### src/rtl/baud_gen_frac.sv
// +------------------------------------------------------------------------+
// | baud_gen_frac : UART TX/RX baud-tick generator, integer+frac divisor    |
// | Rev 1.0                                                                 |
// +------------------------------------------------------------------------+
`default_nettype none

module baud_gen_frac_presc #(
  parameter int DIV_W  = 16,
  parameter int FRAC_W = 4
) (
  input  logic              clk,
  input  logic              reset,
  input  logic              enable,
  input  logic              clear,
  input  logic [DIV_W-1:0]  div_eff,
  input  logic [FRAC_W-1:0] frac,
  output logic              wrap
);
  logic [DIV_W:0]    cnt_q, cnt_d;
  logic [FRAC_W-1:0] acc_q, acc_d;
  logic [FRAC_W:0]   sum;
  logic [DIV_W:0]    period;

  // The carry out of the accumulator stretches this interval by one clock.
  always_comb begin
    sum    = {1'b0, acc_q} + {1'b0, frac};
    period = {1'b0, div_eff} + {{DIV_W{1'b0}}, sum[FRAC_W]};
    wrap   = enable && !clear && (cnt_q == period - (DIV_W+1)'(1));
    cnt_d  = cnt_q;
    acc_d  = acc_q;
    if (clear) begin
      cnt_d = '0;
      acc_d = '0;
    end else if (wrap) begin
      cnt_d = '0;
      acc_d = sum[FRAC_W-1:0];
    end else if (enable) begin
      cnt_d = cnt_q + (DIV_W+1)'(1);
    end
  end

  always_ff @(posedge clk) begin
    if (reset) begin
      cnt_q <= '0;
      acc_q <= '0;
    end else begin
      cnt_q <= cnt_d;
      acc_q <= acc_d;
    end
  end
endmodule

module baud_gen_frac #(
  parameter int DIV_W        = 16,
  parameter int FRAC_W       = 4,
  parameter int OSR          = 16,
  parameter int DEFAULT_DIV  = 130,
  parameter int DEFAULT_FRAC = 3
) (
  input  logic              clk,
  input  logic              reset,
  input  logic              enable,
  input  logic              cfg_load,
  input  logic [DIV_W-1:0]  div_int,
  input  logic [FRAC_W-1:0] div_frac,
  input  logic              rx_resync,
  output logic              rx_tick,
  output logic              rx_mid,
  output logic              tx_tick
);
  localparam int PH_W = $clog2(OSR);
  localparam logic [PH_W-1:0] PH_LAST = PH_W'(OSR - 1);
  localparam logic [PH_W-1:0] PH_PRE_MID = PH_W'(OSR / 2 - 1);
  localparam logic [DIV_W-1:0] DIV_MIN = DIV_W'(2);

  logic [DIV_W-1:0]  div_q, div_d;
  logic [FRAC_W-1:0] frac_q, frac_d;
  logic [DIV_W-1:0]  div_eff;
  logic [PH_W-1:0]   tx_phase_q, tx_phase_d;
  logic [PH_W-1:0]   rx_phase_q, rx_phase_d;
  logic              tx_tick_q, tx_tick_d;
  logic              rx_tick_q, rx_tick_d;
  logic              rx_mid_q, rx_mid_d;
  logic              rx_clear;
  logic              tx_wrap, rx_wrap;

  always_comb begin
    div_d  = cfg_load ? div_int : div_q;
    frac_d = cfg_load ? div_frac : frac_q;
    // Divisors below 2 would leave no room for a low cycle between ticks.
    div_eff  = (div_q < DIV_MIN) ? DIV_MIN : div_q;
    rx_clear = cfg_load || rx_resync;
  end

  baud_gen_frac_presc #(.DIV_W(DIV_W), .FRAC_W(FRAC_W)) u_tx_presc (
    .clk     (clk),
    .reset   (reset),
    .enable  (enable),
    .clear   (cfg_load),
    .div_eff (div_eff),
    .frac    (frac_q),
    .wrap    (tx_wrap)
  );

  baud_gen_frac_presc #(.DIV_W(DIV_W), .FRAC_W(FRAC_W)) u_rx_presc (
    .clk     (clk),
    .reset   (reset),
    .enable  (enable),
    .clear   (rx_clear),
    .div_eff (div_eff),
    .frac    (frac_q),
    .wrap    (rx_wrap)
  );

  always_comb begin
    tx_phase_d = tx_phase_q;
    tx_tick_d  = 1'b0;
    if (cfg_load) begin
      tx_phase_d = '0;
    end else if (tx_wrap) begin
      tx_tick_d  = (tx_phase_q == PH_LAST);
      tx_phase_d = (tx_phase_q == PH_LAST) ? '0 : tx_phase_q + PH_W'(1);
    end
  end

  always_comb begin
    rx_phase_d = rx_phase_q;
    rx_tick_d  = 1'b0;
    rx_mid_d   = 1'b0;
    if (rx_clear) begin
      rx_phase_d = '0;
    end else if (rx_wrap) begin
      rx_tick_d  = 1'b1;
      rx_mid_d   = (rx_phase_q == PH_PRE_MID);
      rx_phase_d = (rx_phase_q == PH_LAST) ? '0 : rx_phase_q + PH_W'(1);
    end
  end

  always_ff @(posedge clk) begin
    if (reset) begin
      div_q      <= DIV_W'(DEFAULT_DIV);
      frac_q     <= FRAC_W'(DEFAULT_FRAC);
      tx_phase_q <= '0;
      rx_phase_q <= '0;
      tx_tick_q  <= 1'b0;
      rx_tick_q  <= 1'b0;
      rx_mid_q   <= 1'b0;
    end else begin
      div_q      <= div_d;
      frac_q     <= frac_d;
      tx_phase_q <= tx_phase_d;
      rx_phase_q <= rx_phase_d;
      tx_tick_q  <= tx_tick_d;
      rx_tick_q  <= rx_tick_d;
      rx_mid_q   <= rx_mid_d;
    end
  end

  assign rx_tick = rx_tick_q;
  assign rx_mid  = rx_mid_q;
  assign tx_tick = tx_tick_q;
endmodule

`default_nettype wire

### config.mk
export PLATFORM = asap7
export DESIGN_NAME = baud_gen_frac
export DESIGN_NICKNAME = d
export VERILOG_FILES = /design/src/rtl/baud_gen_frac.sv
export SDC_FILE = /design/constraint.sdc
export NUM_CORES = 1
export LEC_CHECK = 0
export ABC_AREA = 1
export BUFFER_PORTS_ARGS = -buffer_cell BUFx2_ASAP7_75t_R
export CAP_MARGIN = 20
export CORE_MARGIN = 1.2
export CORE_UTILIZATION = 60
export CORNER = TC
export DETAILED_ROUTE_END_ITERATION = 8
export PLACE_DENSITY = 0.87
export SETUP_SLACK_MARGIN = 50.0
export SLEW_MARGIN = 30
export SYNTH_ARGS = -nofsm -noshare
export SYNTH_HDL_FRONTEND = slang
export SYNTH_HIERARCHICAL = 1
export SYNTH_MINIMUM_KEEP_SIZE = 0
export SYNTH_SLANG_ARGS = --single-unit
### constraint.sdc
# times in ps, capacitances in fF
create_clock -name clk -period 780 [get_ports clk]
set_input_delay 39 -clock clk [delete_from_list [all_inputs] [get_ports clk]]
set_output_delay 39 -clock clk [all_outputs]
set_load 2 [all_outputs]
==> metrics.txt, run 1 <==
Avg Cell Area, Syn=0.1157 um^2; pwr/cell area=2698 nW/um^2; Crit Path Max Fanout=10; r2r startpoint=div_q[8]$_SDFFE_PP0P_; root buffer cell=BUFx4; vias per inst=about 6.3; total grt overflow=0; Initial Util=roughly 62%; Seq/Total Area, Yosys=between 20% and 30%; placer congestion estimate=just under 0.6; clock slew at reported path FFs=about 24 ps; Clock Power Share=about 31%; post_cts resized=0; Buffers on Ports=27; Netlist cell types=36; critical path type=reg2reg; CTS tree=built; Tot GR Track Use=between 8 and 9%; Pins Over Slew Limit=0; RSZ-0062 raised after global routing=false; area of the core=between 150 and 200 um^2; clk_skew=about 4.6 ps; most frequent cells in the layout=NOR2x1, INVx1, NAND2x1; setup TNS=0 ps; global-route wire length before repair=about 2500 um; die area=between 200 and 250 um^2; final hold violations=0; crit path time final=584.2 ps; yosys warns=34; Net Sw Frac=a little under a third; CTS sink cnt=73; mapped cell area=a little over 90 um^2; Vias=5,857; fin util=about 66%; Seq. cell area=21.29 um^2; P_int=0.1838 mW; Syn Nets=around 830; DR pass1 iterations=4; H-tree depth=3; CP endpoint kind=flip-flop; Area Overhead vs Synth=6.427%; WL/cell=about 1.6 um; commonest non-fill, non-tap cell in the layout=NOR2x1; Gate power share=around a quarter; P_leak=around 82 nW; relative slew slack=a little under three fifths; max-cap check violation count=0; Num CTS Buffers=9; later-pin clock latency in the skew report=approximately 65 ps; min-delay worst type=in2reg; Die H=roughly 15 um; antenna fix cells=0; die span in x=14.83 um; period utilisation layout=about three quarters; share of power burned in registers=between 40% and 50%; Critical Path AT=approximately 640 ps; IR drop worst, VDD=about 890 uV; P_sw=0.08253 mW; status=finished clean; Critical Path RT=840 ps; 1st-iter DRT viols=76; CP startpoint=div_q[8]$_SDFFE_PP0P_; Multi-input gate area=62.88 um^2; row count=45; post-layout net count=around 870; fin area=a little under 100 um^2; DP HPWL=1238 um; Worst Tran Pin Value=140.5 ps; largest net degree at the start of global routing=28; worst hold slack=roughly 5.2 ps; DP Area=about 95 um^2; worst-case clock buffer depth=2; WL final=~1500 um; Worst Hold Launch=div_int[0]; startpoint types=flip-flop; Fmax achieved=around 1700 MHz; layout cell share with drive strength beyond 1=28.08%; final setup violation count=0; vias in the first global route=roughly 5.5k; drc violations=0; #FFs+latches synth=between 70 and 80; Ports=28; Syn Inst Count=approximately 800; Final ANT Viol Nets=0; layout filler cell count=around 800
==> metal layers <==
metal,GRT usage [%],vias up,wire [um]
M7,0,-,0
M6,0,0,0
M5,2.414,0,27
M4,1.404,19,104
M3,17.51,214,752
M2,20.09,3111,634
M1,-,2513,-
==> synth_stat cells (all sizes together) <==
cell type | n | area, um^2
AND2 | 23 | 2.012
AND3 | 27 | 2.508
AND4 | 2 | 0.2041
AND5 | 2 | 0.2333
AO21 | 9 | 0.7873
AOI21 | 35 | 4.082
AOI22 | 2 | 0.2916
BUF | 20 | 1.925
DFFHQN | 73 | 21.29
FA | 4 | 0.8165
INV | 145 | 6.678
NAND2 | 103 | 9.419
NAND3 | 24 | 4.112
NOR2 | 150 | 13.18
NOR3 | 12 | 2.449
OA21 | 37 | 3.776
OA211 | 1 | 0.1166
OAI21 | 42 | 4.899
OR2 | 1 | 0.08748
OR3 | 6 | 0.5249
OR4 | 2 | 0.2041
XNOR2 | 12 | 1.954
XOR2 | 70 | 11.23
==> worst max-delay path, cell delays in order, from the launching register on <==
cell and delay, ps:
DFFHQNx1 58, NAND2x1 23, NOR2x1 17, NAND2x1 20, INVx1 14, AOI21x1 51
INVx1 58, NAND3x2 59, NOR2x1 30, INVx2 19, NOR2x1 16, XNOR2x1 23
NOR2x1 17, NAND2x1 17, NOR2x1 15, NAND3x1 24, INVx1 29, NAND3x1 29
INVx1 22, NAND2x2 22, NAND2x2 10
==> what timing repair did <==
| item | 4_1_cts | 5_1_grt |
|---|---|---|
| hold buffers | 19 | 0 |
| setup endpoints to repair | 0 | 0 |
| hold endpoints to repair | 19 | 0 |
| setup buffers | 0 | 0 |
==> through the flow <==
step / std cells / power [mW] / setup WS (ps)
6_report: 934 / 0.2664 / 195.8
5_1_grt: 934 / 0.2732 / 168.7
4_1_cts: 934 / 0.2671 / 197.7
3_5_place_dp: 899 / 0.1863 / 203.8
3_3_place_gp: 899 / 0.1857 / 211.5
2_1_floorplan: 802 / 0.1806 / 243.6
==> power groups by stage <==
| stage | Sequential, mW | Clock, mW | Combinational (mW) |
|---|---|---|---|
| 4_1_cts | 0.114 | 0.0836 | 0.0694 |
| 5_1_grt | 0.114 | 0.0865 | 0.0726 |
| 6_report | 0.114 | 0.0829 | 0.0694 |
| 3_3_place_gp | 0.119 | 0 | 0.0671 |
| 3_5_place_dp | 0.119 | 0 | 0.0677 |
| 2_1_floorplan | 0.118 | 0 | 0.0621 |
==> kinds of logic (layout without fill, tap and decap cells) <==
group / Yosys count / after routing / share of synthesized area [%]
flops: 73 / 73 / 22.95
fa+ha+maj: 4 / 4 / 0.8801
buf+inv: 165 / 207 / 9.272
xor+xnor: 82 / 82 / 14.21
simple gates: 352 / 352 / 37.66
compound gates: 126 / 126 / 15.04
==> final cells by class <==
class / count / share of cell area [%]
inverter: 145 / 6.763
sequential: 73 / 21.56
tap: 90 / 2.658
clock buffer: 16 / 1.934
timing repair buffer: 46 / 3.396
multi-input combinational: 564 / 63.69
==> state kept, by name, indices dropped and copies added, names as in the netlist <==
register and cells:
div_q 16, frac_q 4, rx_mid 1, rx_phase_q 4, rx_tick 1, tx_phase_q 4
tx_tick 1, u_rx_presc/acc_q 4, u_rx_presc/cnt_q 17, u_tx_presc/acc_q 4, u_tx_presc/cnt_q 17
==> final timing paths <==
| path | to | slack [ps] | depth (start not counted) |
|---|---|---|---|
| setup reg to reg | rx_phase_q[3]$_SDFFE_PP0P_ | 196 | 20 |
| hold / removal | div_q[0]$_SDFFE_PP0P_ | 5 | 2 |
| setup / recovery | rx_phase_q[3]$_SDFFE_PP0P_ | 196 | 20 |
| hold reg to reg | frac_q[0]$_SDFFE_PP1P_ | 52 | 1 |
Note: power is estimated with default switching activity, not from simulation.
==> inputs of run 2 (changes only) <==
--- a/config.mk
+++ b/config.mk
@@ -5,14 +5,14 @@
 export SDC_FILE = /design/constraint.sdc
 export NUM_CORES = 1
 export LEC_CHECK = 0
-export ABC_AREA = 1
+export ABC_AREA = 0
 export BUFFER_PORTS_ARGS = -buffer_cell BUFx2_ASAP7_75t_R
 export CAP_MARGIN = 20
 export CORE_MARGIN = 1.2
-export CORE_UTILIZATION = 60
+export CORE_UTILIZATION = 56
 export CORNER = TC
 export DETAILED_ROUTE_END_ITERATION = 8
-export PLACE_DENSITY = 0.87
+export PLACE_DENSITY = 0.86
 export SETUP_SLACK_MARGIN = 50.0
 export SLEW_MARGIN = 30
 export SYNTH_ARGS = -nofsm -noshare
==> constraint.sdc (replaced) <==
# times in ps, capacitances in fF
create_clock -name clk -period 535 [get_ports clk]
set_input_delay 26.75 -clock clk [delete_from_list [all_inputs] [get_ports clk]]
set_output_delay 26.75 -clock clk [all_outputs]
set_load 2 [all_outputs]
==> run 2 against run 1 <==
Against the previous run:
- clock power grew 77%
- routed wire length grew 2.0%
- via count shrank 3.5%
- highest routed layer unchanged
==> metrics.txt, run 2 <==
fin util=65.77%; most frequent cell after synthesis=INVx1; Netlist cell types=35; mapped cell area=approximately 74 um^2; pwr/cell area=4569 nW/um^2; M4 wire len=approximately 130 um; CP most frequent cell=AND5x2; Net Sw Frac=about 28%; Crit Path Max Fanout=6; P_sw=~0.11 mW; Worst Tran Pin Value=about 120 ps; Final ANT Viol Nets=0; max-cap check violation count=0; hold path depth=3; antenna fix cells=0; drc violations=0; crit path time final=around 520 ps; asr flop ratio synth=0%; CTS tree=built; 1st-iter DRT viols=130; placer congestion estimate=0.5684; min-delay worst type=in2reg; FF-to-FF path depth=15; Gate power share=between 10% and 20%; startpoint types=flip-flop; Syn Nets=about 620; reg2reg setup slack=around 13 ps; area leader, netlist=DFFHQNx1; P_int=0.2818 mW; largest net degree at the start of global routing=29; CTS sink cnt=73; yosys warns=34; Initial Util=57.21%; crit-path cells=AND4x1, AND5x1, AND5x2, OR2x6, OR3x1, OAI22x1, OA211x2, AO21x1, OR5x1, AOI211x1, AND5x2, INVx2, OR4x1, XOR2x2, AND2x2; Num CTS Buffers=9; Die H=roughly 14 um; placed insts=708; WL final=between 1500 and 2000 um; clk_skew=between 4 and 5 ps; fin cells=759; layout cell share with drive strength beyond 1=between 40% and 50%; worst setup slack after placement=-2.391 ps; Max Used Layer=M5; share of the synthesized area in the top cell type=between 20 and 30%; total power=about 0.39 mW; die area=just under 200 um^2; r2r startpoint=div_q[9]$_SDFFE_PP0P_; total grt overflow=0; crit-path max cell delay=between 60 and 70 ps; Critical Path AT=approximately 580 ps; ys flop type=DFFHQNx1; Final WS setup=approximately 13 ps; Tot GR Track Use=between 9 and 10%; clock slew at reported path FFs=about 26 ps; IR drop worst, VDD=~2200 uV; DP HPWL=between 1000 and 1500 um; area of the core=approximately 130 um^2; worst flop-to-flop path endpoint=rx_phase_q[3]$_SDFFE_PP0P_; synth cell count leaders=INVx1, DFFHQNx1, NAND2x1; P_leak=between 70 and 80 nW; Critical Path RT=between 500 and 600 ps; biggest regs=u_rx_presc/cnt_q x17, u_tx_presc/cnt_q x17, div_q x16; most frequent cells in the layout=INVx1, DFFHQNx1, NAND2x1; global-route wire length before repair=2445 um; CP endpoint kind=flip-flop; Ports=28; relative slew slack=~63%; die span in x=between 10 and 15 um; Area Overhead vs Synth=14.96%; row count=42; layout filler cell count=573; Pins Over Slew Limit=0; sink of the worst hold path=div_q[1]$_SDFFE_PP1P_; commonest non-fill, non-tap cell in the layout=INVx1; post-layout net count=about 700; H-tree depth=3; Avg Cell Area, Syn=roughly 0.13 um^2; critical path type=reg2reg; Buffers on Ports=27; period utilisation layout=between 90% and 100%; #FFs+latches synth=73; DR pass1 iterations=4; WL/cell=2.040 um; share of power burned in registers=a little over two fifths; worst-case clock buffer depth=2; Routed M2 length=about 550 um; final hold violations=0; vias in the first global route=around 5.3k; later-pin clock latency in the skew report=~66 ps; DR WL M3=around 840 um; RSZ-0062 raised after global routing=true; status=finished clean; Vias=between 5k and 6k; root buffer cell=BUFx4; setup TNS=0 ps; synth top area cells=DFFHQNx1, XNOR2x2, NAND2x1; Syn Inst Count=between 500 and 600; Worst Hold Launch=div_int[1]; final setup violation count=0; vias per inst=roughly 7.4; Clock Power Share=37.7%; Fmax achieved=roughly 1900 MHz; CP max-delay cell=DFFHQNx1; Seq/Total Area, Yosys=28.66%
run 2: changes by cell type after synthesis, sizes merged, moves of 22 or more:
cell   previous run  this run
XOR2             70        19
OA211             1        32
NAND2           103        50
OA21             37        10
NOR2            150        21
INV             145        77
OAI21            42        13
OR3               6        37
NAND3            24         2
AOI21            35         4
XNOR2            12        39
run 2: critical path, delay by kind of cell (launching register included):
family / cells / cell delay, ps
AO/OA/AOI/OAI: 4 / 92
XOR/XNOR: 1 / 38
buffers and inverters: 1 / 9
flip-flops: 1 / 61
AND/OR/NAND/NOR: 9 / 309
run 2: worst max path at each step:
stage                          start                    endpoint  slack [ps]  depth (start not counted)
3_5_place_dp   div_q[3]$_SDFFE_PP0P_  rx_phase_q[3]$_SDFFE_PP0P_          -2                         16
5_1_grt        div_q[5]$_SDFFE_PP0P_  rx_phase_q[3]$_SDFFE_PP0P_           3                         15
2_1_floorplan  div_q[3]$_SDFFE_PP0P_  rx_phase_q[3]$_SDFFE_PP0P_           2                         17
6_report       div_q[9]$_SDFFE_PP0P_  rx_phase_q[3]$_SDFFE_PP0P_          13                         15
4_1_cts        div_q[4]$_SDFFE_PP0P_  tx_phase_q[3]$_SDFFE_PP0P_          23                         15
3_3_place_gp   div_q[3]$_SDFFE_PP0P_  rx_phase_q[3]$_SDFFE_PP0P_          12                         15
run 2: what timing repair did:
action	in CTS	in global routing
hold buffers	19	2
endpoints found under the hold margin	21	2
pin swaps	21	2
resized for setup	4	3
setup buffers	8	4
setup endpoints to repair	43	48
cloned	0	2
run 2: final cells by class:
| class | instances | area [um^2] | area share [%] |
|---|---|---|---|
| sequential | 73 | 21.29 | 24.93 |
| clock inverter | 4 | 0.6269 | 0.7343 |
| tap | 84 | 2.449 | 2.869 |
| inverter | 77 | 3.397 | 3.979 |
| clock buffer | 12 | 1.997 | 2.339 |
| multi-input combinational | 419 | 48.30 | 56.57 |
| timing repair buffer | 90 | 7.319 | 8.572 |
run 2: routing by layer:
| metal | vias up | track usage [%] |
|---|---|---|
| M2 | 3074 | 19.88 |
| M7 | - | 0 |
| M1 | 2221 | - |
| M5 | 0 | 2.842 |
| M4 | 24 | 2.064 |
| M3 | 335 | 21.72 |
| M6 | 0 | 0 |
run 2: kinds of logic after synthesis:
group                    after synthesis  share of synthesized area, %
AO/OA/AOI/OAI                        103                         17.47
AND/OR/NAND/NOR                      246                         31.70
XOR/XNOR                              58                         12.54
adder cells (fa/ha/maj)               10                         2.159
buffers and inverters                100                         7.460
flip-flops                            73                         28.66
run 2: power by group through the flow:
stage,Clock (mW),Combinational [mW],Sequential [mW]
2_1_floorplan,0,0.0579,0.173
3_3_place_gp,0,0.0695,0.173
3_5_place_dp,0,0.0710,0.173
4_1_cts,0.147,0.0748,0.166
5_1_grt,0.152,0.0795,0.166
6_report,0.147,0.0770,0.166
run 2: per-stage QoR:
| step | hold slack, ps | area (um^2) |
|---|---|---|
| after floorplan | 34.03 | 74.77 |
| after global placement | 59.45 | 79.69 |
| after detailed placement | 59.45 | 79.69 |
| after CTS | 0.1454 | 84.56 |
| after global routing | 0.3684 | 85.38 |
| final | 3.213 | 85.38 |
